[src/rtl/sca_rd_cntrl.sv]
// sca_rd_cntrl - SCA readout sequencer.
// Takes one block address from the block FIFO, reads its 16 cells (settle,
// convert, strobe), then returns the block to the free pool.
// Build option: define SCA_RD_ABORT_EN so that ABORT cuts the current block
// short and frees it. Without it, ABORT is ignored.
//
// state  | meaning
// -------+--------------------------------------------------------------
// IDLE   | waiting for a queued block and room downstream
// LOAD   | block latched; clear sample index, preload settle count
// SETTLE | SCA read enabled, waiting for the cell output to settle
// CONV   | ADC conversion in progress (start pulse on first cycle)
// STRB   | word valid to readout FIFO; advance to next cell or finish
// WAIT   | readout FIFO almost full; hold before next cell
// FREE   | release block address back to the free pool
module sca_rd_cntrl #(
  parameter int TMR    = 0,
  parameter int SETTLE = 3,
  parameter int CONV   = 4
) (
  input  logic       CLK,
  input  logic       RST,
  input  logic       BLK_VLD,
  input  logic [3:0] BLK_ADDR,
  input  logic       FIFO_AFULL,
  input  logic       ABORT,
  output logic       BLK_RD,
  output logic [7:0] SCA_RADR,
  output logic       SCA_RDENA,
  output logic       ADC_CONV,
  output logic       DATA_STRB,
  output logic       LAST_SMP,
  output logic       BLK_FREE,
  output logic [3:0] FREE_ADDR,
  output logic       BUSY,
  output logic [2:0] STATE
);

  typedef enum logic [2:0] {
    S_IDLE   = 3'd0,
    S_LOAD   = 3'd1,
    S_SETTLE = 3'd2,
    S_CONV   = 3'd3,
    S_STRB   = 3'd4,
    S_WAIT   = 3'd5,
    S_FREE   = 3'd6,
    S_BAD    = 3'd7
  } state_t;

  localparam int NC = (TMR != 0) ? 3 : 1;

  // State and counters, one copy or three voted copies
  logic [2:0] r_st  [NC];
  logic [3:0] r_cnt [NC];
  logic [3:0] r_smp [NC];
  logic [3:0] r_blk [NC];

  logic [2:0] w_st_v;
  logic [3:0] w_cnt;
  logic [3:0] w_smp;
  logic [3:0] w_blk;
  state_t     w_st;

  state_t     w_nst;
  logic [3:0] w_ncnt;
  logic [3:0] w_nsmp;
  logic [3:0] w_nblk;

  logic       r_rdena;
  logic       r_conv;
  logic       r_strb;
  logic       r_last;
  logic       r_free;
  logic [3:0] r_free_addr;
  logic       r_busy;

  generate
    if (TMR != 0) begin : g_tmr
      assign w_st_v = (r_st[0] & r_st[1]) | (r_st[0] & r_st[2]) | (r_st[1] & r_st[2]);
      assign w_cnt  = (r_cnt[0] & r_cnt[1]) | (r_cnt[0] & r_cnt[2]) | (r_cnt[1] & r_cnt[2]);
      assign w_smp  = (r_smp[0] & r_smp[1]) | (r_smp[0] & r_smp[2]) | (r_smp[1] & r_smp[2]);
      assign w_blk  = (r_blk[0] & r_blk[1]) | (r_blk[0] & r_blk[2]) | (r_blk[1] & r_blk[2]);
    end else begin : g_single
      assign w_st_v = r_st[0];
      assign w_cnt  = r_cnt[0];
      assign w_smp  = r_smp[0];
      assign w_blk  = r_blk[0];
    end
  endgenerate

  assign w_st = state_t'(w_st_v);

  // Pop is combinational so the block address is taken on the accept edge
  assign BLK_RD = !RST && (w_st == S_IDLE) && BLK_VLD && !FIFO_AFULL;

`ifndef SCA_RD_ABORT_EN
  logic w_unused_abort;
  assign w_unused_abort = ABORT;
`endif

  // Next-state and counter update for the sequencer
  always_comb begin
    w_nst  = w_st;
    w_ncnt = w_cnt;
    w_nsmp = w_smp;
    w_nblk = w_blk;
    case (w_st)
      S_IDLE: begin
        if (BLK_RD) begin
          w_nblk = BLK_ADDR;
          w_nst  = S_LOAD;
        end
      end
      S_LOAD: begin
        w_nsmp = 4'd0;
        w_ncnt = 4'(SETTLE - 1);
        w_nst  = S_SETTLE;
      end
      S_SETTLE: begin
        if (w_cnt == 4'd0) begin
          w_ncnt = 4'(CONV - 1);
          w_nst  = S_CONV;
        end else begin
          w_ncnt = w_cnt - 4'd1;
        end
      end
      S_CONV: begin
        if (w_cnt == 4'd0) w_nst = S_STRB;
        else               w_ncnt = w_cnt - 4'd1;
      end
      S_STRB: begin
        if (w_smp == 4'hF) begin
          w_nst = S_FREE;
        end else begin
          w_nsmp = w_smp + 4'd1;
          w_ncnt = 4'(SETTLE - 1);
          w_nst  = FIFO_AFULL ? S_WAIT : S_SETTLE;
        end
      end
      S_WAIT: begin
        if (!FIFO_AFULL) w_nst = S_SETTLE;
      end
      S_FREE:  w_nst = S_IDLE;
      default: w_nst = S_IDLE;
    endcase
`ifdef SCA_RD_ABORT_EN
    if (ABORT && (w_st inside {S_LOAD, S_SETTLE, S_CONV, S_STRB, S_WAIT})) begin
      w_nst  = S_FREE;
      w_nsmp = w_smp;
      w_ncnt = w_cnt;
    end
`endif
  end

  // Register state copies and decode outputs one cycle ahead so they align with the state
  always_ff @(posedge CLK or posedge RST) begin
    if (RST) begin
      for (int i = 0; i < NC; i++) begin
        r_st[i]  <= S_IDLE;
        r_cnt[i] <= 4'd0;
        r_smp[i] <= 4'd0;
        r_blk[i] <= 4'd0;
      end
      r_rdena     <= 1'b0;
      r_conv      <= 1'b0;
      r_strb      <= 1'b0;
      r_last      <= 1'b0;
      r_free      <= 1'b0;
      r_free_addr <= 4'd0;
      r_busy      <= 1'b0;
    end else begin
      for (int i = 0; i < NC; i++) begin
        r_st[i]  <= w_nst;
        r_cnt[i] <= w_ncnt;
        r_smp[i] <= w_nsmp;
        r_blk[i] <= w_nblk;
      end
      r_rdena     <= (w_nst == S_SETTLE) || (w_nst == S_CONV);
      r_conv      <= (w_nst == S_CONV) && (w_st != S_CONV);
      r_strb      <= (w_nst == S_STRB);
      r_last      <= (w_nst == S_STRB) && (w_nsmp == 4'hF);
      r_free      <= (w_nst == S_FREE);
      r_free_addr <= (w_nst == S_FREE) ? w_nblk : 4'd0;
      r_busy      <= (w_nst != S_IDLE);
    end
  end

  assign SCA_RADR  = {w_blk, w_smp};
  assign SCA_RDENA = r_rdena;
  assign ADC_CONV  = r_conv;
  assign DATA_STRB = r_strb;
  assign LAST_SMP  = r_last;
  assign BLK_FREE  = r_free;
  assign FREE_ADDR = r_free_addr;
  assign BUSY      = r_busy;
  assign STATE     = w_st_v;

endmodule

[config.mk]
export PLATFORM = asap7
export DESIGN_NAME = sca_rd_cntrl
export DESIGN_NICKNAME = d
export VERILOG_FILES = /design/src/rtl/sca_rd_cntrl.sv
export SDC_FILE = /design/constraint.sdc
export NUM_CORES = 1
export LEC_CHECK = 0
export BUFFER_PORTS_ARGS = -buffer_cell BUFx2_ASAP7_75t_R
export CELL_PAD_IN_SITES_DETAIL_PLACEMENT = 1
export CELL_PAD_IN_SITES_GLOBAL_PLACEMENT = 1
export CORE_ASPECT_RATIO = 0.75
export CORE_MARGIN = 1
export CORE_UTILIZATION = 44
export CORNER = TC
export DETAILED_ROUTE_END_ITERATION = 12
export PLACE_DENSITY_LB_ADDON = 0.1
export SYNTH_ARGS = -nofsm -noshare
export SYNTH_HDL_FRONTEND = slang
export SYNTH_SLANG_ARGS = --single-unit
[constraint.sdc]
# times in ps, capacitances in fF
create_clock -name CLK -period 290 [get_ports CLK]
set_input_delay 43.5 -clock CLK [delete_from_list [all_inputs] [get_ports CLK]]
set_output_delay 43.5 -clock CLK [all_outputs]
set_load 2 [all_outputs]
==> out/results.ini, run 1 <==
[timing]
hold_ws_ps=10.12
final.min_clock_period_ps=276.1
slew_headroom=0.3667
rsz0062_at_grt=no
finalSetupViolCount=0
maxSlewViolCount=0
setup-tns-final_ps=0
skew_ps=5.612
worst_pin_slew_ps=202.7
fmax_mhz=3622
min_period_over_period=0.9520
timing.final.hold_violations=0

[global_route]
overflow=0
grt_pass1_vias=1386
grt_max_degree=26
grt_pass1_wl_um=615
grt_usage=0.06224

[finish]
layout-drive-gt1-share=0.3744
nets=205
area_delta_synth_final_pct=22.27
fillers=321
diodes=0

[logic_synthesis]
syn_avg_cell_area_um2=0.1433
synth_seq_cells=25
syn_area_um2=19.77
yosysWarnings=1
async_reset_ff_frac=1.000
synth_ff_type=DFFASRHQNx1
ys_seq_area_frac=0.4794
synth_cells=138
ys_types=32

[critical_path]
cp.required_ps=247
end_kind=primary output
crit_fanout=7
crit_type=reg -> out
critPathArrivalTime_ps=233
worstSetupStartpointType=flop

[clocking]
cts_tree=built
htreeDepth=1
cts.sinks=25
cts_root_buf=BUFx2
clockBufferDepth=2
cts.clk_slew.worst_paths_ps=40
worstSkewPairLatency_ps=49
post_cts_resized=0
cts_buffers=3
cts_hold_buf=0
postCtsSetupRepairBufs=1

[pwr]
power_mw=0.4091
leakagePower_nw=17.14
peakVddDrop_mv=4.830
power_density_mw_per_mm2=16920

[detailed_routing]
wl_per_cell_um=1.527
ant_nets=0
vias_per_cell=5.835
drt_first_pass_iters=2
dr_total_vias=1383
remaining_drc_errors=0
detail_route.iter0.violations=50
finalWirelength_um=362

[run_status]
status=finished clean

[placed_design]
gp_congestion=0.5108
dp_hpwl_um=300.1
port_buffers=29

[floorplanning]
die_area_um2=76.02
start_util=0.4547
dieHeight_um=7.805
fp-row-count=21
core_um2=43.48
ioPinCount=31
die_w_um=9.740

[run]
maxCapViolCount=0

[worst_hold_path]
min_path_type=in -> reg

worst max-delay path, cell delays in order, from the launching register on:
cell	delay [ps]
DFFASRHQNx1	76
INVx3	20
OR5x1	44
INVx1	18
BUFx2	25
path summary, 6_finish.rpt:
check,from,end,slack (ps),cells past startpoint
worst min register to register,r_cnt[3],r_cnt[3],59,1
worst max register to register,STATE[1],LAST_SMP,35,5
max in group asynchronous,RST,r_smp[0],213,2
worst min-delay path,BLK_ADDR[0],r_blk[0],10,2
worst max-delay path,STATE[0],BLK_RD,14,4
min in group asynchronous,RST,FREE_ADDR[0],41,2
logic make-up after synthesis:
family          after synthesis  share of synthesized area
flops                        25                     0.4794
buf+inv                      37                     0.1165
compound gates               30                     0.1807
other cells                   1                   0.002212
xor+xnor                      1                   0.008112
simple gates                 44                     0.2131
power by group:
group | switching (mW) | leakage, nW | internal [mW]
sequential | 0.0197 | 4.07 | 0.117
clock | 0.0282 | 0.273 | 0.0141
combinational | 0.121 | 12.8 | 0.109
total | 0.169 | 17.1 | 0.241
state kept, by name (all words and copies together) (netlist names):
| signal | flops |
|---|---|
| ADC_CONV | 1 |
| BLK_FREE | 1 |
| BUSY | 1 |
| DATA_STRB | 1 |
| FREE_ADDR | 4 |
| LAST_SMP | 1 |
| SCA_RDENA | 1 |
| STATE | 3 |
| r_blk | 4 |
| r_cnt | 4 |
| r_smp | 4 |
area by class of cell:
cell class              instances  area, um^2  area share
flip-flops and latches         25       9.477      0.3920
multi-input cells              75       7.946      0.3287
repair buffers                 36       2.726      0.1128
inverters                      30       1.414     0.05850
well taps                      42       1.225     0.05066
tie cells                      25       1.094     0.04524
clock buffers                   4      0.2916     0.01206
per-layer routing:
layer | wire length, um | track usage
M3 | 174 | 0.1286
M6 | 0 | 0
M7 | 0 | 0
M5 | 16 | 0.01758
M4 | 23 | 0.02555
M2 | 148 | 0.1326
cell usage after synthesis, types with 2 or more instances:
| cell | n | area, um^2 |
|---|---|---|
| AND2x2 | 7 | 0.6124 |
| AND3x1 | 4 | 0.3499 |
| AND4x1 | 2 | 0.2041 |
| AO21x1 | 5 | 0.4374 |
| AOI211x1 | 2 | 0.3499 |
| AOI21x1 | 2 | 0.2333 |
| BUFx4f | 2 | 0.2333 |
| BUFx6f | 4 | 0.5832 |
| DFFASRHQNx1 | 25 | 9.477 |
| INVx1 | 26 | 1.137 |
| INVx2 | 2 | 0.1166 |
| NAND2x1 | 13 | 1.137 |
| OA211x2 | 8 | 0.9331 |
| OA21x2 | 7 | 0.7144 |
| OAI21x1 | 2 | 0.2333 |
| OR2x2 | 2 | 0.1750 |
| OR3x1 | 7 | 0.6124 |
| OR4x1 | 4 | 0.4082 |
placed cells by master (no fill, tap or decap), drive strengths merged, types with 2 or more instances in the layout:
master     count
OA21           7
OA211          8
INV           30
OAI21          2
TIEHI         25
OR3            8
OR4            4
AND2           7
AND3           4
OR2            2
AND5           2
AOI21          2
BUF           40
AOI211         2
AND4           2
NAND2         13
DFFASRHQN     25
AO21           5
per-stage QoR:
stage,std cells,setup WS [ps],area [um^2],util
floorplan,162,46.10,20.82,-
global placement,232,35.42,23.79,0.5473
detailed placement,232,34.46,23.79,0.5473
CTS,237,11.85,24.17,0.5560
global route,237,3.557,24.17,0.5560
finish,237,13.92,24.17,0.5560
(Power assumes the default switching activity.)
==> run 2, diff against run 1 <==
--- a/config.mk
+++ b/config.mk
@@ -15,4 +15,5 @@
 export DETAILED_ROUTE_END_ITERATION = 12
 export PLACE_DENSITY_LB_ADDON = 0.1
+export SLEW_MARGIN = 20
 export SYNTH_ARGS = -nofsm -noshare
 export SYNTH_HDL_FRONTEND = slang
==> constraint.sdc (replaced) <==
# times in ps, capacitances in fF
create_clock -name CLK -period 270 [get_ports CLK]
set_input_delay 40.5 -clock CLK [delete_from_list [all_inputs] [get_ports CLK]]
set_output_delay 40.5 -clock CLK [all_outputs]
set_load 0.5 [all_outputs]
==> run 2 against run 1 <==
Effect of this change: hold slack worse by 6.8 ps; register-to-register slack worse by 30 ps; wire length up 6.4%; clock skew down 1.0 ps; sequential power up 4%; clock power up 39%; sequential share of layout area down 2.0 points; flip-flop and latch count unchanged; largest cell class unchanged; final cell count up 5.5%; global-route usage up 0.34 points; via count up 3.4%; worst setup slack worse by 8.3 ps.
==> out/results.ini, run 2 (same netlist as run 1, synthesis figures left out) <==
[floorplanning]
start_util=0.4547  ; unchanged
die_w_um=9.740  ; unchanged
dieHeight_um=7.805  ; unchanged
fp-row-count=21  ; unchanged
core_um2=43.48  ; unchanged
die_area_um2=76.02  ; unchanged
ioPinCount=31  ; unchanged

[critical_path]
critical_path.startpoint=STATE[1]
regToRegSetupSlack_ps=6  ; -30 ps
r2r_end=LAST_SMP
worstSetupStartpointType=flop
critPathBufInv=2  ; -1
critical-path-max-stage-delay_ps=70  ; -6 ps
cp.required_ps=304  ; +57 ps
crit_top_cell=BUFx3
crit_fanout=9  ; +2
end_kind=flop
reg2reg_depth=6  ; +1
crit_type=reg -> reg
crit_chain=BUFx3 > BUFx3 > NAND2x1 > OA31x2 > OA211x2 > AND5x2
crit_slowest_cell=DFFASRHQNx1
critPathArrivalTime_ps=298  ; +66 ps
path_delay_family=flip-flops
r2r-start=STATE[1]

[global_route]
grt_usage=0.06568  ; +0.003444
grt_pass1_vias=1493  ; +7.7%
overflow=0  ; unchanged
grt_pass1_wl_um=650  ; +5.7%
grt_max_degree=16  ; -38%

[timing]
skew_ps=4.584  ; -1.028 ps
finalSetupViolCount=0  ; unchanged
setup-tns-final_ps=0  ; unchanged
maxSlewViolCount=0  ; unchanged
rsz0062_at_grt=no
final.min_clock_period_ps=264.3
slew_headroom=0.7172  ; +0.3505
worst_pin_slew_ps=90.50  ; -112.2 ps
timing.final.hold_violations=0  ; unchanged
fmax_mhz=3783
min_period_over_period=0.9790

[pwr]
intPower_mw=0.2889  ; +20%
p_seq_frac=0.306  ; -0.029
switchingPower_mw=0.1753  ; +4.0%
leakagePower_nw=19.37  ; +13%
power_mw=0.4642  ; +13%
peakVddDrop_mv=5.106  ; +5.7%
p_comb_frac=0.567  ; +0.005
p_sw_frac=0.3776  ; -0.03437
power_frac_clock=0.127  ; +0.024
power_density_mw_per_mm2=18240  ; +7.8%

[worst_hold_path]
min_path_type=in -> async

[detailed_routing]
ant_nets=0  ; unchanged
dr_total_vias=1430  ; +3.4%
remaining_drc_errors=0  ; unchanged
detail_route.iter0.violations=19  ; -62%
vias_per_cell=5.720  ; -2.0%
wl_m4_um=25  ; +8.7%
wl_m2_um=144  ; -2.7%
m3_length_um=200  ; +15%
top_layer=M5
wl_per_cell_um=1.540  ; +0.82%
finalWirelength_um=385  ; +6.4%
drt_first_pass_iters=4  ; +2

[clocking]
worstSkewPairLatency_ps=50  ; about the same
clockBufferDepth=2  ; unchanged
cts.clk_slew.worst_paths_ps=40  ; about the same
cts_tree=built
cts.sinks=25  ; unchanged
cts_buffers=3  ; unchanged
cts_hold_buf=0  ; unchanged
htreeDepth=1  ; unchanged
cts_root_buf=BUFx2

[placed_design]
dp_hpwl_um=314.3  ; +4.7%
port_buffers=29  ; unchanged
gp_congestion=0.5151  ; +0.84%
placed_cells=239  ; +3.0%
placed_area_um2=24.41  ; +2.6%

[finish]
fin_cells=250  ; +5.5%
diodes=0  ; unchanged
utilization=0.5855  ; +0.02951
final_cell_mix=BUFx2 (32), DFFASRHQNx1 (25), TIEHIx1 (25), INVx1 (25), BUFx3 (20)
layout-drive-gt1-share=0.4183  ; +0.04391
area_delta_synth_final_pct=28.76
stdcell_area_um2=25.46  ; +5.3%
nets=218  ; +6.3%
final_common_cell=BUFx2

[run]
maxCapViolCount=0  ; unchanged

[run_status]
status=finished clean

-- run 2: routing by layer --
metal	vias to the layer above	track usage
M7	-	0
M6	0	0
M5	0	0.01876
M4	20	0.02033
M3	65	0.1458
M2	777	0.1346
M1	568	-
-- run 2: timing repair --
action | 4_1_cts | 5_1_grt
setup buffers | 5 | 2
setup endpoints to repair | 1 | 1
pin swaps | 1 | 1
resized for setup | 1 | 0
-- run 2: through the flow --
| step | hold WS, ps | setup WS, ps |
|---|---|---|
| final | 3.305 | 5.658 |
| after global routing | 2.626 | 0.09523 |
| after CTS | 2.292 | 1.104 |
| after detailed placement | 63.29 | 23.48 |
| after global placement | 61.06 | 23.59 |
| after floorplan | 51.17 | 26.10 |
-- run 2: worst max-delay path by stage --
stage                              end  slack (ps)  cells past startpoint
after CTS                       BLK_RD           1                      4
after global routing          LAST_SMP         0.1                      6
after floorplan           FREE_ADDR[1]          26                      6
after detailed placement      LAST_SMP          23                      5
after global placement        LAST_SMP          24                      5
final                         LAST_SMP           6                      6
-- run 2: power groups by stage --
stage	combinational, mW	sequential, mW	clock [mW]
CTS	0.260	0.143	0.0602
detailed placement	0.246	0.148	0
floorplan	0.184	0.152	0
finish	0.263	0.142	0.0587
global placement	0.242	0.148	0
global route	0.277	0.144	0.0629
-- run 2: final cells by class --
cell class	count	area, um^2
tie	25	1.094
multi-input combinational	75	7.946
inverter	30	1.429
fill	349	18.02
timing repair buffer	49	3.864
clock buffer	4	0.4228
sequential	25	9.477
tap	42	1.225
==> run 3, diff against run 2 <==
- CORE_UTILIZATION: 44 -> 47
- RECOVER_POWER: unset -> 25
- clock period: 270 -> 340 ps (I/O delays scaled with it)
==> run 3 against run 2 <==
Effect of this change: die area fell by 4.9%; highest routed layer unchanged; flip-flop and latch count did not move; clock power fell by 17%; wire length rose by 1.6%.
==> out/results.ini, run 3 (same netlist as run 1, synthesis figures left out) <==
[run_status]
status=finished clean

[timing]
hold_ws_ps=14.55  ; +11.25 ps
slew_headroom=0.3444  ; -0.3728
maxSlewViolCount=0  ; unchanged
fmax_mhz=3174
final.min_clock_period_ps=315.1
timing.final.hold_violations=0  ; unchanged
rsz0062_at_grt=no
setup-tns-final_ps=0  ; unchanged
skew_ps=4.673  ; +0.08909 ps
min_period_over_period=0.9267
worst_pin_slew_ps=209.8  ; +119.3 ps
finalSetupViolCount=0  ; unchanged
layout_setup_ws_ps=24.93  ; +19.27 ps

[critical_path]
regToRegSetupSlack_ps=78  ; +73 ps
crit_slowest_cell=DFFASRHQNx1
critical_path.startpoint=STATE[1]
reg2reg_depth=5  ; -1
critPathBufInv=3  ; +1
critPathArrivalTime_ps=264  ; -34 ps
r2r-start=r_smp[0]
r2r_end=BUSY
crit_chain=NAND2x1 > OR5x1 > BUFx3 > INVx1 > BUFx2
end_kind=primary output
crit_type=reg -> out
cp.required_ps=289  ; -15 ps
path_delay_family=buffers and inverters
crit_fanout=13  ; +4
critical-path-max-stage-delay_ps=70  ; about the same
worstSetupStartpointType=flop

[placed_design]
port_buffers=29  ; unchanged
pre_cts_slack_ps=85.07  ; +61.59 ps
placed_cells=228  ; -4.6%
placed_area_um2=23.56  ; -3.5%
gp_congestion=0.5230  ; +1.5%
dp_hpwl_um=304.2  ; -3.2%

[finish]
nets=202  ; -7.3%
utilization=0.5960  ; +0.01050
fillers=321  ; -8.0%
layout-drive-gt1-share=0.3646  ; -0.05369
seqCellArea_um2=9.477  ; unchanged
fin_cells=232  ; -7.2%
final_common_cell=BUFx2
stdcell_area_um2=23.98  ; -5.8%
multiInputGateArea_um2=7.946  ; unchanged
area_delta_synth_final_pct=21.32
final_cell_mix=BUFx2 (32), INVx1 (26), DFFASRHQNx1 (25), TIEHIx1 (25), NAND2x1 (13)
diodes=0  ; unchanged

[global_route]
grt_pass1_vias=1335  ; -11%
grt_usage=0.06930  ; +0.003617
overflow=0  ; unchanged
grt_max_degree=26  ; +10
grt_pass1_wl_um=624  ; -4.0%

[worst_hold_path]
min_path_type=in -> reg
min_from=BLK_ADDR[1]
hold_path_depth=2
hold_end=r_blk[1]

[clocking]
cts.sinks=25  ; unchanged
post_cts_resized=0  ; -1
worstSkewPairLatency_ps=51  ; +2 ps
cts_tree=built
cts_root_buf=BUFx2
postCtsSetupRepairBufs=0  ; -5
clockBufferDepth=2  ; unchanged
cts.clk_slew.worst_paths_ps=44  ; +4 ps
cts_hold_buf=0  ; unchanged
cts_buffers=3  ; unchanged
htreeDepth=1  ; unchanged

[detailed_routing]
drt_first_pass_iters=2  ; -2
remaining_drc_errors=0  ; unchanged
detail_route.iter0.violations=32  ; +13
dr_total_vias=1407  ; -1.6%
wl_per_cell_um=1.685  ; +9.4%
vias_per_cell=6.065  ; +6.0%
finalWirelength_um=391  ; +1.6%
ant_nets=0  ; unchanged

[floorplanning]
ioPinCount=31  ; unchanged
die_w_um=9.489  ; -2.6%
fp-row-count=20  ; -4.8%
dieHeight_um=7.617  ; -2.4%
die_area_um2=72.28  ; -4.9%
start_util=0.4913  ; +0.03658
core_um2=40.24  ; -7.4%

[pwr]
power_mw=0.3440  ; -26%
peakVddDrop_mv=3.594  ; -30%
power_density_mw_per_mm2=14340  ; -21%
leakagePower_nw=16.96  ; -12%

[run]
maxCapViolCount=0  ; unchanged

## run 3: cell count changes in the layout (fill, tap and decap cells not counted)
cell,previous run,this run
BUFx3,20,4
INVx1,25,26
INVx2,3,2
## run 3: how the worst max path moves through the flow
stage	endpoint	depth (start not counted)
CTS	BLK_RD	5
global placement	BUSY	5
floorplan	FREE_ADDR[1]	6
detailed placement	BUSY	5
global route	BLK_RD	5
finish	BLK_RD	5
## run 3: routing by layer
| metal | wire (um) | global-route usage | vias to the layer above | part of all wire |
|---|---|---|---|---|
| M2 | 156 | 0.1561 | 774 | 0.40 |
| M1 | - | - | 536 | - |
| M7 | 0 | 0 | - | 0 |
| M6 | 0 | 0 | 0 | 0 |
| M5 | 12 | 0.02031 | 0 | 0.031 |
| M3 | 187 | 0.1366 | 79 | 0.48 |
| M4 | 35 | 0.02740 | 18 | 0.090 |
## run 3: final cells by class
class / instances / area share
clock buffer: 4 / 0.01763
inverter: 30 / 0.05897
multi-input combinational: 75 / 0.3313
sequential: 25 / 0.3951
tap: 40 / 0.04863
tie: 25 / 0.04559
timing repair buffer: 33 / 0.1027
## run 3: power by group
part,switching (mW),leakage (nW),internal [mW]
combinational,0.0876,12.4,0.0873
clock,0.0272,0.512,0.0215
sequential,0.0204,4.07,0.100
total,0.135,17.0,0.209
